File: src/rtl/gate_pkg.sv
// Shared types and default constants for the crossing gate sequencer.
// Holds the FSM state enum and a small constant helper.
package gate_pkg;

    typedef enum logic [2:0] {
        GS_OPEN,
        GS_WARN,
        GS_CLOSING,
        GS_CLOSED,
        GS_HOLD,
        GS_OPENING
    } gs_state_t;

    localparam int STEPS_TRAVEL_DEF = 512;
    localparam int WARN_TICKS_DEF   = 8;
    localparam int CLEAR_TICKS_DEF  = 16;
    localparam int OCC_W_DEF        = 3;

    function automatic int max2(input int a, input int b);
        return (a > b) ? a : b;
    endfunction

endpackage

File: src/rtl/gate_sequencer_if.sv
// Sensor, tick and motor/lamp bundle between the track side and the sequencer.
// The master drives the sensors and tick; the slave drives motor and status.
interface gate_sequencer_if;

    logic step_tick;
    logic train_in;
    logic train_out;
    logic motor_step;
    logic motor_dir;
    logic warn_lamp;
    logic gate_closed;
    logic gate_open;
    logic sensor_err;

    modport master (
        output step_tick, train_in, train_out,
        input  motor_step, motor_dir, warn_lamp,
        input  gate_closed, gate_open, sensor_err
    );

    modport slave (
        input  step_tick, train_in, train_out,
        output motor_step, motor_dir, warn_lamp,
        output gate_closed, gate_open, sensor_err
    );

endinterface

File: src/rtl/gate_sequencer_train_counter.sv
// Rising-edge detectors on both track sensors feeding a saturating
// occupancy counter, with a sticky flag for departures from an empty section.
module train_counter
    import gate_pkg::*;
#(
    parameter int OCC_W = OCC_W_DEF
) (
    input  logic             clk,
    input  logic             rst_n,
    input  logic             train_in,
    input  logic             train_out,
    output logic [OCC_W-1:0] occ,
    output logic             sensor_err
);

    localparam logic [OCC_W-1:0] OCC_MAX = '1;

    logic in_q;
    logic out_q;
    logic rise_in;
    logic rise_out;

    assign rise_in  = train_in & ~in_q;
    assign rise_out = train_out & ~out_q;

    always_ff @(posedge clk) begin
        if (!rst_n) begin
            in_q       <= 1'b0;
            out_q      <= 1'b0;
            occ        <= '0;
            sensor_err <= 1'b0;
        end else begin
            in_q  <= train_in;
            out_q <= train_out;
            // simultaneous edges cancel out
            unique case (1'b1)
                rise_in && !rise_out: begin
                    if (occ != OCC_MAX) occ <= occ + 1'b1;
                end
                rise_out && !rise_in: begin
                    if (occ == '0) sensor_err <= 1'b1;
                    else           occ <= occ - 1'b1;
                end
                default: ;
            endcase
        end
    end

endmodule

File: src/rtl/gate_sequencer.sv
// Crossing gate FSM: warning lamp, stepper direction/step pulses and
// absolute gate position, with mid-travel reversal while opening.
module gate_sequencer
    import gate_pkg::*;
#(
    parameter int STEPS_TRAVEL = STEPS_TRAVEL_DEF,
    parameter int WARN_TICKS   = WARN_TICKS_DEF,
    parameter int CLEAR_TICKS  = CLEAR_TICKS_DEF,
    parameter int OCC_W        = OCC_W_DEF
) (
    input logic             clk,
    input logic             rst_n,
    gate_sequencer_if.slave bus
);

    localparam int PW = $clog2(STEPS_TRAVEL + 1);
    localparam int TW = $clog2(max2(WARN_TICKS, CLEAR_TICKS) + 1);

    localparam logic [PW-1:0] POS_MAX   = PW'(STEPS_TRAVEL);
    localparam logic [PW-1:0] POS_ONE   = PW'(1);
    localparam logic [TW-1:0] WARN_END  = TW'(WARN_TICKS);
    localparam logic [TW-1:0] CLEAR_END = TW'(CLEAR_TICKS);

    gs_state_t        state;
    logic [PW-1:0]    pos;
    logic [TW-1:0]    tcnt;
    logic [OCC_W-1:0] occ;
    logic             busy;
    logic             tick;
    logic             step;
    logic             dir;
    logic             lamp;
    logic             closed;
    logic             open;

    assign busy = (occ != '0);
    assign tick = bus.step_tick;

    assign bus.motor_step  = step;
    assign bus.motor_dir   = dir;
    assign bus.warn_lamp   = lamp;
    assign bus.gate_closed = closed;
    assign bus.gate_open   = open;

    train_counter #(.OCC_W(OCC_W)) u_counter (
        .clk        (clk),
        .rst_n      (rst_n),
        .train_in   (bus.train_in),
        .train_out  (bus.train_out),
        .occ        (occ),
        .sensor_err (bus.sensor_err)
    );

    always_ff @(posedge clk) begin
        if (!rst_n) begin
            state  <= GS_OPEN;
            pos    <= '0;
            tcnt   <= '0;
            step   <= 1'b0;
            dir    <= 1'b0;
            lamp   <= 1'b0;
            closed <= 1'b0;
            open   <= 1'b1;
        end else begin
            step <= 1'b0;
            if (state != GS_OPEN && tick) lamp <= ~lamp;
            unique case (state)
                GS_OPEN: begin
                    if (busy) begin
                        state <= GS_WARN;
                        tcnt  <= '0;
                        lamp  <= 1'b1;
                        open  <= 1'b0;
                    end
                end
                GS_WARN: begin
                    if (tick) begin
                        tcnt <= tcnt + 1'b1;
                        if (tcnt + 1'b1 == WARN_END) state <= GS_CLOSING;
                    end
                end
                GS_CLOSING: begin
                    if (pos == POS_MAX) begin
                        state  <= GS_CLOSED;
                        closed <= 1'b1;
                    end else if (tick) begin
                        step <= 1'b1;
                        dir  <= 1'b1;
                        pos  <= pos + 1'b1;
                        if (pos + 1'b1 == POS_MAX) begin
                            state  <= GS_CLOSED;
                            closed <= 1'b1;
                        end
                    end
                end
                GS_CLOSED: begin
                    if (!busy) begin
                        state <= GS_HOLD;
                        tcnt  <= '0;
                    end
                end
                GS_HOLD: begin
                    if (busy) begin
                        state <= GS_CLOSED;
                    end else if (tick) begin
                        tcnt <= tcnt + 1'b1;
                        if (tcnt + 1'b1 == CLEAR_END) begin
                            state  <= GS_OPENING;
                            closed <= 1'b0;
                        end
                    end
                end
                GS_OPENING: begin
                    // a new train reverses now; the step waits for the next tick
                    if (busy) begin
                        state <= GS_CLOSING;
                    end else if (pos == '0) begin
                        state <= GS_OPEN;
                        open  <= 1'b1;
                        lamp  <= 1'b0;
                    end else if (tick) begin
                        step <= 1'b1;
                        dir  <= 1'b0;
                        pos  <= pos - 1'b1;
                        if (pos == POS_ONE) begin
                            state <= GS_OPEN;
                            open  <= 1'b1;
                            lamp  <= 1'b0;
                        end
                    end
                end
                default: state <= GS_OPEN;
            endcase
        end
    end

endmodule

File: src/flat_wrapper.sv
// flat-port wrapper written by rule: the top's interface ports become plain ports
module gate_sequencer_flat import gate_pkg::*;
#(
    parameter int STEPS_TRAVEL = STEPS_TRAVEL_DEF,
    parameter int WARN_TICKS   = WARN_TICKS_DEF,
    parameter int CLEAR_TICKS  = CLEAR_TICKS_DEF,
    parameter int OCC_W        = OCC_W_DEF
)
  (clk, rst_n, bus_step_tick, bus_train_in, bus_train_out, bus_motor_step, bus_motor_dir, bus_warn_lamp, bus_gate_closed, bus_gate_open, bus_sensor_err);
  gate_sequencer_if bus_i ();
  input logic clk;
  input logic rst_n;
  input wire logic [$bits(bus_i.step_tick)-1:0] bus_step_tick;
  input wire logic [$bits(bus_i.train_in)-1:0] bus_train_in;
  input wire logic [$bits(bus_i.train_out)-1:0] bus_train_out;
  output wire logic [$bits(bus_i.motor_step)-1:0] bus_motor_step;
  output wire logic [$bits(bus_i.motor_dir)-1:0] bus_motor_dir;
  output wire logic [$bits(bus_i.warn_lamp)-1:0] bus_warn_lamp;
  output wire logic [$bits(bus_i.gate_closed)-1:0] bus_gate_closed;
  output wire logic [$bits(bus_i.gate_open)-1:0] bus_gate_open;
  output wire logic [$bits(bus_i.sensor_err)-1:0] bus_sensor_err;
  assign bus_i.step_tick = bus_step_tick;
  assign bus_i.train_in = bus_train_in;
  assign bus_i.train_out = bus_train_out;
  assign bus_motor_step = bus_i.motor_step;
  assign bus_motor_dir = bus_i.motor_dir;
  assign bus_warn_lamp = bus_i.warn_lamp;
  assign bus_gate_closed = bus_i.gate_closed;
  assign bus_gate_open = bus_i.gate_open;
  assign bus_sensor_err = bus_i.sensor_err;
  gate_sequencer #(.STEPS_TRAVEL(STEPS_TRAVEL), .WARN_TICKS(WARN_TICKS), .CLEAR_TICKS(CLEAR_TICKS), .OCC_W(OCC_W)) u_core (.clk(clk), .rst_n(rst_n), .bus(bus_i));
endmodule
File: config.mk
export PLATFORM = ihp-sg13g2
export DESIGN_NAME = gate_sequencer_flat
export DESIGN_NICKNAME = d
export VERILOG_FILES = /design/src/rtl/gate_pkg.sv /design/src/rtl/gate_sequencer_if.sv /design/src/rtl/gate_sequencer_train_counter.sv /design/src/rtl/gate_sequencer.sv /design/src/flat_wrapper.sv
export SDC_FILE = /design/constraint.sdc
export NUM_CORES = 1
export LEC_CHECK = 0
export ABC_AREA = 1
export BUFFER_PORTS_ARGS = -buffer_cell sg13g2_buf_2
export CAP_MARGIN = 20
export CORE_UTILIZATION = 55
export DETAILED_ROUTE_END_ITERATION = 8
export PLACE_DENSITY = 0.71
export SYNTH_ARGS = -nofsm -noshare
export SYNTH_HDL_FRONTEND = slang
export SYNTH_SLANG_ARGS = --single-unit
File: constraint.sdc
create_clock -name clk -period 2.7 [get_ports clk]
set_input_delay 0.135 -clock clk [delete_from_list [all_inputs] [get_ports clk]]
set_output_delay 0.135 -clock clk [all_outputs]
set_load 0.03 [all_outputs]
==> out/results.ini, run 1 <==
[timing]
period_share=0.520
max_slew_margin=0.876
worst_pin_slew_ns=0.312
period_minus_slack_ns=1.40
fmax_mhz=712
finalSetupTns_ns=0
skew_ns=0.00584
grt_setup_unrepaired=no
setup_viol_count_final=0
fin_ws_ns=1.30
drv_fanout=0
slew_violations=0
hold_viol_final=0

[grt]
grt_pass1_wl_um=9070
antenna_found_initial=0
grt_use_total=0.0638
first_global_vias=1768
grt_max_degree=9
grt_overflow=0

[place]
dp_hpwl_um=4150
place_ws_ns=1.32
port_buffers=10
place_congestion=0.462

[setup_path]
critPathLaunchType=register
crit_fanout=8
cp-end-kind=register
path_class=register to register
required_ns=2.79
critPathArrivalTime_ns=1.50

[logic_synthesis]
yosys_most_used_dff=dfrbpq_1
synth.distinct_cells=31
synth_most_common_cell=nand2_1
syn_inst=261
synth_seq_cells=29
ys_seq_area_frac=0.408
synth_area_leaders=dfrbpq_1, nand2_1, a21oi_1, nand3_1, inv_1
syn_area_per_cell_sq_um=13.4
synth_common_cells=nand2_1, inv_1, dfrbpq_1, a21oi_1, nand3_1
syn_area_sq_mm=0.00349
synth_area_leader_cell=dfrbpq_1
yosysWarnings=1
synthDominantCellAreaShare=0.408

[route]
drt-initial-drc-count=76
drt_drc_violations_left=0
avgRoutedWirePerCell_um=16.9
viasPerCell=5.45
routed_wl_um=5300
routed-via-count=1705
ant_nets=0
first_pass_iters=4

[clock_network]
clkLatencyLatePin_ns=0.22
h-tree-depth=3
post_cts_resized=0
cts_buffers=9
clockBufferDepth=2
clkSinkCount=29
clk_pin_slew_ns=0.04
clockRootBuffer=buf_4
cts_tree=done
cts_hold_buffers=0
cts_setup_buffers=0

[layout]
antennaDiodeCount=0
nNetsFinal=317
drive_gt1_frac=0.169
syn2layout_area_growth_pct=12.2

[power]
power.density_mw_per_mm2=341
ir_drop_v=0.00378
p_leak_nw=140

[floorplanning]
die_x_um=115
die_area_sq_mm=0.0131
tap_cells=0
start_util=0.582
core_sq_mm=0.00599
placement_rows=20
die_y_um=115
ios=11

[run]
cap_violations=0

[min_path]
hold_class=input port to register

[outcome]
outcome=completed

## per-stage QoR
| step | hold slack, ns | instance area [sq um] | utilization | total power, W | std cells |
|---|---|---|---|---|---|
| after floorplan | 0.214 | 3690 | - | 0.00103 | 289 |
| after global placement | 0.283 | 3760 | 0.628 | 0.00111 | 301 |
| after detailed placement | 0.283 | 3760 | 0.628 | 0.00111 | 301 |
| after CTS | 0.0506 | 3910 | 0.653 | 0.00134 | 313 |
| after global routing | 0.0361 | 3910 | 0.653 | 0.00142 | 313 |
| final | 0.0617 | 3910 | 0.653 | 0.00133 | 313 |
## power breakdown
| part | internal (W) | switching, W | total (W) |
|---|---|---|---|
| clock | 0.000125 | 0.000105 | 0.000230 |
| sequential | 0.000663 | 0.0000322 | 0.000695 |
| combinational | 0.000157 | 0.000252 | 0.000409 |
## layout by cell type, fill, tap and decap left out, drive strengths merged
cell type / n
inv: 39
a21oi: 29
and3: 2
nand4: 3
mux2: 1
nand3b: 2
dfrbpq: 29
nand2b: 5
tiehi: 29
nand3: 21
nand2: 41
a21o: 1
buf: 27
nor2: 31
nor2b: 12
nor3: 15
o21ai: 18
xor2: 3
and2: 1
xnor2: 1
nor4: 1
a22oi: 2
## flip-flops by register name, indices dropped and copies added (netlist names), 3 cells and up
name	count
u_core.tcnt	5
u_core.state	3
u_core.u_counter.occ	3
u_core.pos	10
## routing by layer
layer / global-route usage / routed length (um)
Metal3: 0.115 / 2570
Metal5: 0 / 0
Metal4: 0 / 67
Metal2: 0.144 / 2660
## worst max-delay path: stages (launching register included)
cell and delay, ns:
dfrbpq_1 0.25, inv_1 0.07, nor3_1 0.26, nand2_1 0.16, a21oi_2 0.15, buf_1 0.18, a21oi_1 0.11, nor3_2 0.09
## path summary, 6_finish.rpt
kind,slack (ns),depth (start not counted),start,endpoint
min reg2reg,0.29,2,u_core.tcnt[2]$_SDFFE_PN0P_,u_core.tcnt[2]$_SDFFE_PN0P_
max,1.30,7,u_core.state[1]$_SDFFE_PN0P_,u_core.pos[3]$_SDFFE_PN0P_
min,0.06,3,bus_train_out,u_core.u_counter.out_q$_SDFF_PN0_
max reg2reg,1.30,7,u_core.state[1]$_SDFFE_PN0P_,u_core.pos[3]$_SDFFE_PN0P_
## layout make-up
class	count	area, sq um
clock buffer	9	131
inverter	36	203
sequential	29	1420
tie	29	210
fill	337	2080
clock inverter	3	16.3
multi-input combinational	189	1780
timing repair buffer	18	149
## cells by family after synthesis
group                     synth area share
DFF                                  0.408
other                              0.00208
xor gates and xnor gates            0.0167
and+or+nand+nor                      0.355
buffers and inverters               0.0796
AOI/OAI and AO/OA                    0.134
muxes                              0.00521
No activity file was read; power rests on OpenSTA's default activity.
==> inputs of run 2 (changes only) <==
- ABC_AREA: 1 -> 0
- clock period: 2.7 -> 1.3 ns (I/O delays scaled with it)
==> out/results.ini, run 2 <==
[outcome]
outcome=completed

[setup_path]
path_class=register to register
rr_startpoint=u_core.pos[8]$_SDFFE_PN0P_
path_cells=nor4_2, nand4_1, a21oi_2, buf_2, or3_2, and3_1
required_ns=1.40  ; -1.39 ns
cp-end-kind=register
cpLargestDelayFamily=simple AND/OR/NAND/NOR gates
path_buf_inv=1  ; -1
critPathLaunchType=register
rrSetupSlack_ns=0.05  ; -1.24 ns
crit_fanout=6  ; -2
slowest_delay_ns=0.26  ; about the same
critical_path.slowest_cell=nand4_1
critPathArrivalTime_ns=1.34  ; -0.16 ns
r2r_end=u_core.bus.motor_dir$_SDFFE_PN0P_
worst-r2r-cell-count=6  ; -1

[timing]
period_share=0.958  ; +0.438
drv_fanout=0  ; unchanged
skew_ns=0.00833  ; +0.00249 ns
slew_violations=0  ; unchanged
setup_viol_count_final=0  ; unchanged
max_slew_margin=0.908  ; +0.0327
holdWs_ns=0.127  ; +0.0656 ns
fmax_mhz=803  ; +13%
worst_pin_slew_ns=0.230  ; -0.0821 ns
grt_setup_unrepaired=yes
finalSetupTns_ns=0  ; unchanged
period_minus_slack_ns=1.25  ; -0.159 ns
hold_viol_final=0  ; unchanged

[route]
avgRoutedWirePerCell_um=19.7  ; +16%
routed-via-count=2049  ; +20%
drt-initial-drc-count=93  ; +22%
routed_wl_um=6890  ; +30%
first_pass_iters=4  ; unchanged
viasPerCell=5.87  ; +7.8%
ant_nets=0  ; unchanged
drt_drc_violations_left=0  ; unchanged

[power]
power.density_mw_per_mm2=450  ; +32%
ir_drop_v=0.00244  ; -36%
p_leak_nw=142  ; +1.5%
power_w=0.00204  ; +53%

[clock_network]
clockRootBuffer=buf_4
h-tree-depth=3  ; unchanged
clockBufferDepth=2  ; unchanged
cts_buffers=9  ; unchanged
clkLatencyLatePin_ns=0.22  ; about the same
clkSinkCount=29  ; unchanged
cts_tree=done
clk_pin_slew_ns=0.04  ; about the same

[logic_synthesis]
yosys_most_used_dff=dfrbpq_1
yosysWarnings=1  ; unchanged
synth_seq_cells=29  ; unchanged
ys_seq_area_frac=0.375  ; -0.0329
synth_area_leader_cell=dfrbpq_1
synth.distinct_cells=36  ; +16%
synth_most_common_cell=nor2_1
syn_area_per_cell_sq_um=14.4  ; +8.0%
syn_area_sq_mm=0.00379  ; +8.8%
syn_inst=263  ; +0.77%
synth_common_cells=nor2_1, dfrbpq_1, and2_1, o21ai_1, a21oi_1
synthDominantCellAreaShare=0.375  ; -0.0329
synth_area_leaders=dfrbpq_1, nor2_1, mux2_1, and2_1, o21ai_1

[grt]
grt_pass1_wl_um=11700  ; +29%
first_global_vias=2106  ; +19%
antenna_found_initial=0  ; unchanged
grt_max_degree=9  ; unchanged
grt_overflow=0  ; unchanged
grt_use_total=0.0734  ; +0.00954

[floorplanning]
die_area_sq_mm=0.0139  ; +6.1%
start_util=0.579  ; -0.00349
die_x_um=118  ; +3.0%
ios=11  ; unchanged
die_y_um=118  ; +3.0%
placement_rows=21  ; +5.0%
core_sq_mm=0.00655  ; +9.5%
tap_cells=0  ; unchanged

[min_path]
whs_path_depth=3  ; unchanged
hold_path_startpoint=rst_n
hold_class=input port to register
whs_endpoint=u_core.pos[8]$_SDFFE_PN0P_

[place]
place_congestion=0.488  ; +5.6%
port_buffers=10  ; unchanged
dp_hpwl_um=5190  ; +25%
placed_cells=332  ; +10%

[layout]
layout_commonest_cell=buf_1
syn2layout_area_growth_pct=19.7
regMostFlops=u_core.pos
drive_gt1_frac=0.146  ; -0.0232
antennaDiodeCount=0  ; unchanged
final_cells=349  ; +12%
mostFrequentLayoutCells=buf_1, nor2_1, dfrbpq_1, tiehi
largest_reg_flops=10  ; unchanged
nNetsFinal=353  ; +11%
reg.largest.list=u_core.pos: 10 flops, u_core.tcnt: 5 flops

[run]
cap_violations=0  ; unchanged

[run 2: cell count changes in the layout (fill, tap and decap cells not counted), moves of 11 or more]
cell,delta
a21oi_1,-11
mux2_1,+11
inv_1,-21
and2_1,+18
buf_1,+29
nand2_1,-23
nor2_1,+12
nand3_1,-15
[run 2: what timing repair did]
| action | 4_1_cts | 5_1_grt |
|---|---|---|
| hold endpoints to repair | 1 | 1 |
| resized for setup | 1 | 10 |
| pin swaps | 1 | 3 |
| hold buffers | 1 | 1 |
| endpoints found under the setup margin | 5 | 15 |
| setup buffers | 1 | 2 |
[run 2: layer usage]
layer   vias up  GRT usage  wire (um)
Metal1     1087          -          -
Metal2      911      0.190       3620
Metal5        -          0          0
Metal4        0          0        306
Metal3       51      0.113       2960
[run 2: worst max-delay path by stage]
| stage | startpoint | end | slack (ns) | cells past startpoint |
|---|---|---|---|---|
| after floorplan | u_core.pos[6]$_SDFFE_PN0P_ | u_core.pos[8]$_SDFFE_PN0P_ | 0.1 | 6 |
| after global routing | u_core.pos[8]$_SDFFE_PN0P_ | u_core.bus.motor_dir$_SDFFE_PN0P_ | -0.02 | 7 |
| after CTS | u_core.pos[6]$_SDFFE_PN0P_ | u_core.bus.motor_dir$_SDFFE_PN0P_ | 0.04 | 7 |
| after global placement | u_core.pos[7]$_SDFFE_PN0P_ | u_core.bus.motor_dir$_SDFFE_PN0P_ | -0.02 | 6 |
| final | u_core.pos[8]$_SDFFE_PN0P_ | u_core.bus.motor_dir$_SDFFE_PN0P_ | 0.05 | 6 |
| after detailed placement | u_core.pos[6]$_SDFFE_PN0P_ | u_core.bus.motor_dir$_SDFFE_PN0P_ | -0.05 | 6 |
[run 2: cells by family after synthesis]
group                  count (synthesis)  share of synthesized area
AO/OA/AOI/OAI                         49                      0.129
XOR/XNOR                               4                     0.0153
buffers and inverters                 25                     0.0560
flip-flops                            29                      0.375
multiplexers                          12                     0.0574
other                                  1                    0.00191
AND/OR/NAND/NOR                      143                      0.366
[run 2: layout make-up]
| cell class | count | area, sq um |
|---|---|---|
| Clock buffer | 9 | 131 |
| Clock inverter | 3 | 16.3 |
| Fill cell | 347 | 2020 |
| Inverter | 11 | 59.9 |
| Multi-Input combinational cell | 208 | 2200 |
| Sequential cell | 29 | 1420 |
| Tie cell | 29 | 210 |
| Timing Repair Buffer | 60 | 503 |
[run 2: tightest hold or removal path, cell delays in order]
cell,delay (ns)
buf_2,0.07
and2_1,0.08
mux2_1,0.10
[run 2: power breakdown]
group          total [W]  switching (W)  internal (W)
registers        0.00126      0.0000138       0.00125
clock network   0.000490       0.000231      0.000260
logic           0.000290       0.000177      0.000113
total            0.00204       0.000422       0.00162
[run 2: stage by stage]
step | cell area [sq um] | util | worst slack (ns)
finish | 4540 | 0.692 | 0.0547
global route | 4540 | 0.692 | -0.0212
CTS | 4460 | 0.680 | 0.0356
detailed placement | 4270 | 0.651 | -0.0481
global placement | 4270 | 0.651 | -0.0179
floorplan | 4000 | - | 0.0960
